$ cat src/rtl/modulation_segment_ctl_pkg.sv
// Shared types for the modulation segment sequencer.
package modulation_ctl_pkg;

  typedef enum logic {
    IMMEDIATE = 1'b0,
    ON_WRAP   = 1'b1
  } transition_mode_t;

  typedef enum logic [1:0] {
    RUN     = 2'd0,
    PENDING = 2'd1,
    STOPPED = 2'd2
  } ctl_state_t;

  // Repetition value meaning "loop forever"
  localparam logic [15:0] REP_INFINITE = 16'hFFFF;

  localparam int NUM_SEG = 2;

endpackage

$ cat src/rtl/modulation_segment_ctl_if.sv
// Segment-switch request handshake between host config and the sequencer.
interface modulation_segment_ctl_if;
  import modulation_ctl_pkg::*;

  logic             req_valid;
  logic             req_ready;
  logic             req_segment;
  transition_mode_t req_mode;
  logic [15:0]      req_rep;

  modport master (output req_valid, req_segment, req_mode, req_rep, input req_ready);
  modport slave  (input req_valid, req_segment, req_mode, req_rep, output req_ready);

endinterface

$ cat src/rtl/modulation_segment_ctl_seg_counter.sv
// Per-segment divider + index counter. wrap_o is the raw "this update wraps"
// strobe and ignores freeze_i, so the controller can decide to freeze on the
// very wrap that exhausts the loop without a combinational loop.
module modulation_seg_counter #(
  parameter int DEPTH_W = 15
) (
  input  logic               clk_i,
  input  logic               rst_n_i,
  input  logic               update_i,
  input  logic [15:0]        freq_div_i,
  input  logic [DEPTH_W-1:0] cycle_i,
  input  logic               clear_i,
  input  logic               freeze_i,
  output logic [DEPTH_W-1:0] idx_o,
  output logic               wrap_o
);

  logic [15:0]        div_q, div_d;
  logic [DEPTH_W-1:0] idx_q, idx_d;
  logic               div_last;
  logic               idx_last;

  // FREQ_DIV of 0 or 1 advances on every tick; >= tolerates a shrunk divider
  assign div_last = (freq_div_i <= 16'd1) || (div_q >= freq_div_i - 16'd1);
  // > covers CYCLE shrinking under a running index
  assign idx_last = (idx_q >= cycle_i);
  assign wrap_o   = update_i && div_last && idx_last;
  assign idx_o    = idx_q;

  // Next-state: clear beats freeze beats normal counting
  always_comb begin
    div_d = div_q;
    idx_d = idx_q;
    if (clear_i) begin
      div_d = '0;
      idx_d = '0;
    end else if (!freeze_i && update_i) begin
      if (div_last) begin
        div_d = '0;
        idx_d = idx_last ? '0 : idx_q + DEPTH_W'(1);
      end else begin
        div_d = div_q + 16'd1;
      end
    end
  end

  // Counter registers
  always_ff @(posedge clk_i or negedge rst_n_i) begin
    if (!rst_n_i) begin
      div_q <= '0;
      idx_q <= '0;
    end else begin
      div_q <= div_d;
      idx_q <= idx_d;
    end
  end

endmodule

$ cat src/rtl/modulation_segment_ctl.sv
// Modulation segment sequencer: two free-running segment counters, host
// segment switching (immediate or on wrap) and loop repetition counting.
// Optional feature macro: MODULATION_LOOP_COUNT_EN (repetition counter and
// STOPPED state; without it playback is always infinite and stop_o is 0).
module modulation_segment_ctl
  import modulation_ctl_pkg::*;
#(
  parameter int DEPTH_W = 15
) (
  input  logic                            clk_i,
  input  logic                            rst_n_i,
  input  logic                            update_i,
  input  logic [NUM_SEG-1:0][15:0]        freq_div_i,
  input  logic [NUM_SEG-1:0][DEPTH_W-1:0] cycle_i,
  modulation_segment_ctl_if.slave         req_if,
  output logic [NUM_SEG-1:0][DEPTH_W-1:0] idx_o,
  output logic                            segment_o,
  output logic                            stop_o
);

  ctl_state_t         state_q, state_d;
  logic               seg_q, seg_d;
  logic               pend_seg_q, pend_seg_d;
  logic [NUM_SEG-1:0] clear, freeze, wrap;
  logic               accept;
  logic               act_wrap;
`ifdef MODULATION_LOOP_COUNT_EN
  logic [15:0]        rep_q, rep_d;
  logic [15:0]        pend_rep_q, pend_rep_d;
`else
  logic               unused_rep;
  assign unused_rep = ^req_if.req_rep;
`endif

  for (genvar s = 0; s < NUM_SEG; s++) begin : g_seg
    modulation_seg_counter #(.DEPTH_W(DEPTH_W)) u_cnt (
      .clk_i      (clk_i),
      .rst_n_i    (rst_n_i),
      .update_i   (update_i),
      .freq_div_i (freq_div_i[s]),
      .cycle_i    (cycle_i[s]),
      .clear_i    (clear[s]),
      .freeze_i   (freeze[s]),
      .idx_o      (idx_o[s]),
      .wrap_o     (wrap[s])
    );
  end

  assign req_if.req_ready = (state_q != PENDING);
  assign accept           = req_if.req_valid && req_if.req_ready;
  assign act_wrap         = wrap[seg_q];
  assign segment_o        = seg_q;
  assign stop_o           = (state_q == STOPPED);

  // Switch/loop control: a new request beats a pending switch, which beats loop exhaust
  always_comb begin
    state_d    = state_q;
    seg_d      = seg_q;
    pend_seg_d = pend_seg_q;
    clear      = '0;
    freeze     = '0;
`ifdef MODULATION_LOOP_COUNT_EN
    rep_d      = rep_q;
    pend_rep_d = pend_rep_q;
    if (state_q == STOPPED) freeze[seg_q] = 1'b1;
`endif
    if (accept) begin
      if (req_if.req_mode == IMMEDIATE) begin
        clear[req_if.req_segment] = 1'b1;
        seg_d   = req_if.req_segment;
        state_d = RUN;
`ifdef MODULATION_LOOP_COUNT_EN
        rep_d   = req_if.req_rep;
`endif
      end else begin
        state_d    = PENDING;
        pend_seg_d = req_if.req_segment;
`ifdef MODULATION_LOOP_COUNT_EN
        pend_rep_d = req_if.req_rep;
`endif
      end
    end else if (state_q == PENDING && act_wrap) begin
      clear[pend_seg_q] = 1'b1;
      seg_d   = pend_seg_q;
      state_d = RUN;
`ifdef MODULATION_LOOP_COUNT_EN
      rep_d   = pend_rep_q;
`endif
    end
`ifdef MODULATION_LOOP_COUNT_EN
    else if (state_q == RUN && act_wrap && rep_q != REP_INFINITE) begin
      if (rep_q == 16'd0) begin
        // Hold the active index at CYCLE instead of wrapping
        state_d       = STOPPED;
        freeze[seg_q] = 1'b1;
      end else begin
        rep_d = rep_q - 16'd1;
      end
    end
`endif
  end

  // Control registers
  always_ff @(posedge clk_i or negedge rst_n_i) begin
    if (!rst_n_i) begin
      state_q    <= RUN;
      seg_q      <= 1'b0;
      pend_seg_q <= 1'b0;
`ifdef MODULATION_LOOP_COUNT_EN
      rep_q      <= REP_INFINITE;
      pend_rep_q <= REP_INFINITE;
`endif
    end else begin
      state_q    <= state_d;
      seg_q      <= seg_d;
      pend_seg_q <= pend_seg_d;
`ifdef MODULATION_LOOP_COUNT_EN
      rep_q      <= rep_d;
      pend_rep_q <= pend_rep_d;
`endif
    end
  end

endmodule
$ cat src/flat_wrapper.sv
// flat-port wrapper written by rule: the top's interface ports become plain ports
module modulation_segment_ctl_flat import modulation_ctl_pkg::*;
#(
  parameter int DEPTH_W = 15
)
  (clk_i, rst_n_i, update_i, freq_div_i, cycle_i, idx_o, segment_o, stop_o, req_if_req_valid, req_if_req_segment, req_if_req_mode, req_if_req_rep, req_if_req_ready);
  modulation_segment_ctl_if req_if_i ();
  input  logic clk_i;
  input  logic rst_n_i;
  input  logic update_i;
  input  logic [NUM_SEG-1:0][15:0] freq_div_i;
  input  logic [NUM_SEG-1:0][DEPTH_W-1:0] cycle_i;
  output logic [NUM_SEG-1:0][DEPTH_W-1:0] idx_o;
  output logic segment_o;
  output logic stop_o;
  input wire logic [$bits(req_if_i.req_valid)-1:0] req_if_req_valid;
  input wire logic [$bits(req_if_i.req_segment)-1:0] req_if_req_segment;
  input wire logic [$bits(req_if_i.req_mode)-1:0] req_if_req_mode;
  input wire logic [$bits(req_if_i.req_rep)-1:0] req_if_req_rep;
  output wire logic [$bits(req_if_i.req_ready)-1:0] req_if_req_ready;
  assign req_if_i.req_valid = req_if_req_valid;
  assign req_if_i.req_segment = req_if_req_segment;
  assign req_if_i.req_mode = req_if_req_mode;
  assign req_if_i.req_rep = req_if_req_rep;
  assign req_if_req_ready = req_if_i.req_ready;
  modulation_segment_ctl #(.DEPTH_W(DEPTH_W)) u_core (.clk_i(clk_i), .rst_n_i(rst_n_i), .update_i(update_i), .freq_div_i(freq_div_i), .cycle_i(cycle_i), .req_if(req_if_i), .idx_o(idx_o), .segment_o(segment_o), .stop_o(stop_o));
endmodule
$ cat config.mk
export PLATFORM = ihp-sg13g2
export DESIGN_NAME = modulation_segment_ctl_flat
export DESIGN_NICKNAME = d
export VERILOG_FILES = /design/src/rtl/modulation_segment_ctl_pkg.sv /design/src/rtl/modulation_segment_ctl_if.sv /design/src/rtl/modulation_segment_ctl_seg_counter.sv /design/src/rtl/modulation_segment_ctl.sv /design/src/flat_wrapper.sv
export SDC_FILE = /design/constraint.sdc
export NUM_CORES = 1
export LEC_CHECK = 0
export ABC_AREA = 0
export BUFFER_PORTS_ARGS = -buffer_cell sg13g2_buf_4
export CORE_UTILIZATION = 50
export DETAILED_ROUTE_END_ITERATION = 10
export PLACE_DENSITY = 0.69
export SLEW_MARGIN = 20
export SYNTH_ARGS = -nofsm -noshare
export SYNTH_HDL_FRONTEND = slang
export SYNTH_HIERARCHICAL = 1
export SYNTH_SLANG_ARGS = --single-unit
$ cat constraint.sdc
create_clock -name clk_i -period 9.05 [get_ports clk_i]
set_input_delay 0.4525 -clock clk_i [delete_from_list [all_inputs] [get_ports clk_i]]
set_output_delay 0.4525 -clock clk_i [all_outputs]
set_load 0.02 [all_outputs]
==> results of run 1 <==
[flip-flops by register name (all words and copies together) (netlist names)]
signal	count
u_core/segment_o	1
u_core/state_q	1
u_core/pend_seg_q	1
u_core/g_seg.u_cnt/idx_o	30
u_core/g_seg.u_cnt/div_q	32
[where the power goes]
part | switching [mW] | internal, mW
sequential | 0.0562 | 0.457
combinational | 0.183 | 0.174
clock | 0.109 | 0.269
[worst max-delay path by stage]
| stage | start | endpoint | slack (ns) |
|---|---|---|---|
| after floorplan | freq_div_i[9] | u_core/g_seg[0].u_cnt/div_q[15]$_DFFE_PN0P_ | 5.66 |
| after global placement | freq_div_i[16] | u_core/g_seg[0].u_cnt/div_q[15]$_DFFE_PN0P_ | 4.96 |
| after detailed placement | freq_div_i[16] | u_core/g_seg[0].u_cnt/div_q[15]$_DFFE_PN0P_ | 4.94 |
| after CTS | freq_div_i[16] | u_core/g_seg[1].u_cnt/div_q[15]$_DFFE_PN0P_ | 5.24 |
| after global routing | freq_div_i[16] | u_core/g_seg[0].u_cnt/div_q[15]$_DFFE_PN0P_ | 4.82 |
| final | freq_div_i[16] | u_core/g_seg[0].u_cnt/div_q[15]$_DFFE_PN0P_ | 5.23 |
[metal layers]
metal	track usage	wire (µm)	up-vias
Metal1	-	-	3560
Metal2	0.219	12700	2963
Metal3	0.137	10400	94
Metal4	0	399	0
Metal5	0	0	-
[per-stage QoR]
step	instances	setup WS [ns]	power, mW	hold WS [ns]	util
after floorplan	956	5.66	0.756	0.301	-
after global placement	1017	4.96	0.866	0.322	0.556
after detailed placement	1017	4.94	0.872	0.329	0.556
after CTS	1049	5.24	1.26	0.324	0.592
after global routing	1049	4.82	1.32	0.331	0.592
final	1049	5.23	1.25	0.335	0.592
[final cells by class]
type	count	area, µm²
sequential	65	3180
multi-input combinational	723	7550
clock buffer	17	749
fill	1335	9540
inverter	66	359
timing repair buffer	158	1870
tie	5	36.3
clock inverter	15	81.6
[cell families after synthesis]
| kind of cell | after synthesis |
|---|---|
| AO/OA/AOI/OAI | 216 |
| flip-flops | 65 |
| multiplexers | 3 |
| other | 1 |
| XOR/XNOR | 34 |
| AND/OR/NAND/NOR | 470 |
| buffers and inverters | 163 |
[synth_stat cells, drive strengths merged, types with 10 or more instances]
master,count
nor4,24
or2,22
nand2b,50
nand3,24
nand4,12
nand2,50
or3,50
a22oi,16
xnor2,22
xor2,12
nand3b,38
a221oi,56
dfrbpq,65
buf,97
a21oi,69
or4,10
nor2b,35
o21ai,61
a21o,14
nor3,30
inv,66
and2,66
nor2,47
==> results.txt, run 1 <==
Number of detailed-route iterations in the first pass -> 5
CTS clk-pin slew, worst paths -> 0.03 ns
Gr usage total -> 0.0869
Via count -> 6617
DR iter-0 viols -> 342
Setup violators final -> 0
Crit share post-route -> 0.422
Synthesized area -> 0.0120 mm²
Area contributors post-synth -> dfrbpq_1 27%, a221oi_1 6.8%, or3_1 5.3%, a21oi_1 5.1%, and2_1 5.0%
Simple-Gate Fraction of Synth Area -> 0.388
Inserted Diodes -> 0
Main combinational cell family by area after synthesis -> simple AND/OR/NAND/NOR gates
Worst reg2reg setup slack -> 5.31 ns
Arrival time worst endpoint -> 3.99 ns
Commonest non-fill, non-tap cell in the layout -> buf_4
Grt ovf -> 0
Post-CTS Hold Fix Bufs -> 0
Critical path, cell by cell -> buf_4, nor4_2, buf_1, nand3_1, a221oi_1, nand4_1, o21ai_1, a21o_1, a21oi_1, nor2b_1, and2_1, nand2_1, a21oi_2, a21o_1, o21ai_1, nor3_1, and4_1, nand3_1, nor2_1, nand4_1, xnor2_1, and2_1
Pwr Density -> 90.3 mW/mm²
WP data required -> 9.23 ns
Post-CTS setup buffers -> 0
Placed inst area -> 0.0130 mm²
DR DRC count -> 0
Syn Area/Cell -> 12.6 µm²
Crit path max fanout -> 8
Yosys reg bits -> 65
Row count -> 40
XOR/XNOR Fraction of Synth Area -> 0.0411
Stages on the worst setup path -> 22
Nets@finish -> 1120
Gp weighted congestion -> 0.507
Worst R2R Path Depth -> 20
Hpwl dp -> 18400 µm
Failing checks -> fanout limit
CP max stage delay -> 0.28 ns
Crit path max-delay cell type -> nor4_2
Routed wire per std cell -> 22.4 µm
Post-Syn Instances -> 952
Synth area leader -> dfrbpq_1
Area Growth Syn to Fin -> 15.2%
Multiplexer share of the synthesized area -> 0.00453
Crit path max-delay family -> simple AND/OR/NAND/NOR gates
Fin. Hold Viols -> 0
Die ar. -> 0.0361 mm²
CTS tree -> done
N_taps -> 0
CTS Buffer Depth -> 2
Drt via density -> 6.31
I/O Buffers -> 99
Register area share after synthesis -> 0.265
DRT antenna net count -> 0
Final wirelength -> 23500 µm
RSZ-0062 raised after global routing -> no
Largest net degree at the start of global routing -> 17
Root Buffer -> buf_8
Num CTS Buffers -> 17
R2r endpoint -> u_core/g_seg[0].u_cnt/div_q[15]$_DFFE_PN0P_
Depth of the CTS H-tree -> 4
Total negative slack -> 0 ns
Pins Over Slew Limit -> 0
Share of cells above drive strength 1 -> 0.121
Compound-cell area share of the yosys netlist -> 0.196
Max transition margin -> 0.809
Worst path buffer plus inverter count -> 2
Clock Skew -> 0.0108 ns
Tightest Hold Check Type -> primary input to async pin
Initial Util -> 0.514
Crit path kind -> primary input to flop
I/O Pins -> 117
Worst skew pair latency -> 0.30 ns
Height of the die -> 190 µm
Warnings from Yosys -> 6
Synth Flop Type -> dfrbpq_1
Status -> finished with violations
Die width -> 190 µm
Crit path launch type -> primary input
CTS sink cnt -> 65
Lkg Pwr -> 670 nW
Maxcap violations -> 0
Synth unique cells -> 35
Fmax -> 0.262 GHz
Initial antenna violation count -> 0
Worst Tran Pin Value -> 0.480 ns
Post-CTS sizing -> 0
Vias in the first global route -> 6624
Commonest non-fill, non-tap cells in the layout -> 99 x buf_4, 81 x inv_1, 68 x a21oi_1
Global-route wire length before repair -> 38600 µm
VDD IR max -> 0.00127 V
Core Region -> 0.0234 mm²
Top cell type's share of synthesized area -> 0.265
Setup crit end kind -> flop
FF-to-FF Start -> u_core/g_seg[1].u_cnt/idx_o[2]$_DFFE_PN0P_
Final instance area -> 0.0138 mm²
Final min period -> 3.82 ns
Pins over their fanout limit -> 1
Power figures use the tool's default switching activity.
==> run 2, diff against run 1 <==
- clock period: 9.05 -> 3.75 ns (I/O delays scaled with it)
==> results.txt, run 2 (synthesized netlist as in run 1, its figures left out) <==
Status -> finished with violations
Failing checks -> fanout limit
Crit path kind -> flop to flop
Crit share post-route -> 0.886
DRT antenna net count -> 0 (unchanged)
Worst R2R Path Depth -> 20 (unchanged)
Total negative slack -> 0 ns (unchanged)
Crit path max fanout -> 8 (unchanged)
RSZ-0062 raised after global routing -> no
Root Buffer -> buf_8
N_taps -> 0 (unchanged)
Nets@finish -> 1128 (+0.71%)
Die width -> 190 µm (unchanged)
Fin. Hold Viols -> 0 (unchanged)
Initial antenna violation count -> 0 (unchanged)
Pwr Density -> 218 mW/mm² (+140%)
Crit path launch type -> flop
Maxcap violations -> 0 (unchanged)
Placed inst area -> 0.0131 mm² (+0.46%)
DR iter-0 viols -> 451 (+32%)
Gp weighted congestion -> 0.505 (-0.36%)
Routed wire per std cell -> 22.7 µm (+1.1%)
CTS tree -> done
Final wirelength -> 24000 µm (+1.8%)
Height of the die -> 190 µm (unchanged)
Num CTS Buffers -> 17 (unchanged)
Gr usage total -> 0.0901 (+0.00317)
I/O Pins -> 117 (unchanged)
Hpwl dp -> 18700 µm (+1.5%)
Setup violators final -> 0 (unchanged)
Max transition margin -> 0.817 (+0.00804)
Fill cells -> 1372 (+2.8%)
Hold_ws -> 0.0766 ns (-0.259 ns)
Area Growth Syn to Fin -> 15.7%
Clock Skew -> 0.00347 ns (-0.00734 ns)
Pins Over Slew Limit -> 0 (unchanged)
VDD IR max -> 0.00675 V (+430%)
Share of cells above drive strength 1 -> 0.121 (about the same)
Number of detailed-route iterations in the first pass -> 4 (-1)
Post-CTS setup buffers -> 0 (unchanged)
DR DRC count -> 0 (unchanged)
Final core utilization -> 0.594 (+0.00256)
CTS clk-pin slew, worst paths -> 0.03 ns (about the same)
Lkg Pwr -> 662 nW (-1.2%)
Arrival time worst endpoint -> 3.51 ns (-0.48 ns)
Hold Path Depth -> 3
Die ar. -> 0.0361 mm² (unchanged)
Drt via density -> 6.30 (about the same)
I/O Buffers -> 99 (unchanged)
Vias in the first global route -> 6752 (+1.9%)
Tightest Hold Check Type -> primary input to flop
Largest register FFs -> 32 (unchanged)
Depth of the CTS H-tree -> 4 (unchanged)
Final min period -> 3.32 ns
Largest Register -> u_core/g_seg.u_cnt/div_q
Fmax -> 0.301 GHz
Core Region -> 0.0234 mm² (unchanged)
Initial Util -> 0.514 (unchanged)
Post-CTS Hold Fix Bufs -> 0 (unchanged)
Inserted Diodes -> 0 (unchanged)
Final instance area -> 0.0139 mm² (+0.43%)
Commonest non-fill, non-tap cells in the layout -> 99 x buf_4, 81 x inv_1, 68 x a21oi_1
Pins over their fanout limit -> 1 (unchanged)
CTS sink cnt -> 65 (unchanged)
CTS Buffer Depth -> 2 (unchanged)
Commonest non-fill, non-tap cell in the layout -> buf_4
Post-CTS sizing -> 0 (unchanged)
Setup crit end kind -> flop
Row count -> 40 (unchanged)
WP data required -> 3.93 ns (-5.30 ns)
Largest net degree at the start of global routing -> 17 (unchanged)
Grt ovf -> 0 (unchanged)
Via count -> 6662 (+0.68%)
Global-route wire length before repair -> 39900 µm (+3.3%)
Worst skew pair latency -> 0.30 ns (about the same)
Worst Tran Pin Value -> 0.460 ns (-0.0202 ns)
run 2: final cells by class:
cell class | instances | area (µm²) | share of cell area
clock inverters | 15 | 81.6 | 0.00588
tie cells | 5 | 36.3 | 0.00261
multi-input cells | 723 | 7550 | 0.544
flip-flops and latches | 65 | 3180 | 0.229
inverters | 66 | 359 | 0.0259
repair buffers | 166 | 1930 | 0.139
clock buffers | 17 | 749 | 0.0540
run 2: stage by stage:
stage | setup WS (ns) | std cells | total power, mW
global placement | 0.293 | 1025 | 2.09
finish | 0.427 | 1057 | 3.03
floorplan | 0.512 | 956 | 1.82
detailed placement | 0.245 | 1025 | 2.11
CTS | 0.397 | 1057 | 3.04
global route | 0.0460 | 1057 | 3.19
run 2: worst paths after layout:
kind                                                                     to  slack (ns)                                  startpoint
worst max-delay path            u_core/g_seg[1].u_cnt/div_q[15]$_DFFE_PN0P_        0.43  u_core/g_seg[1].u_cnt/idx_o[2]$_DFFE_PN0P_
worst min-delay path                          u_core/state_q[0]$_DFFE_PN0P_        0.08                             req_if_req_mode
worst max register to register  u_core/g_seg[1].u_cnt/div_q[15]$_DFFE_PN0P_        0.43  u_core/g_seg[1].u_cnt/idx_o[2]$_DFFE_PN0P_
worst min register to register                u_core/pend_seg_q$_DFFE_PN0P_        0.33               u_core/pend_seg_q$_DFFE_PN0P_
max in group asynchronous       u_core/g_seg[0].u_cnt/div_q[13]$_DFFE_PN0P_        2.83                                     rst_n_i
min in group asynchronous        u_core/g_seg[1].u_cnt/idx_o[5]$_DFFE_PN0P_        0.11                                     rst_n_i
run 2: layer usage:
layer | track usage | up-vias | wire [µm]
Metal5 | 0 | - | 0
Metal2 | 0.227 | 2975 | 12900
Metal4 | 0.000618 | 0 | 507
Metal1 | - | 3568 | -
Metal3 | 0.142 | 119 | 10600
run 2: power by group:
group | switching (mW) | internal [mW]
Sequential | 0.140 | 1.10
Clock | 0.274 | 0.650
Combinational | 0.440 | 0.421
Total | 0.855 | 2.17
run 2: critical path: stages, from the launching register on:
cell and delay (ns):
dfrbpq_1 0.26, nand2b_1 0.12, nand2_1 0.06, a221oi_1 0.34, nor2_1 0.11, a221oi_1 0.19
nor3_1 0.09, o21ai_1 0.15, and2_1 0.14, and2_1 0.09, nand2_1 0.06, a21oi_2 0.10
a21o_1 0.22, o21ai_1 0.15, nor3_1 0.15, and4_1 0.23, nand3_1 0.15, nor2_1 0.21
nand4_1 0.18, xnor2_1 0.12, and2_1 0.08
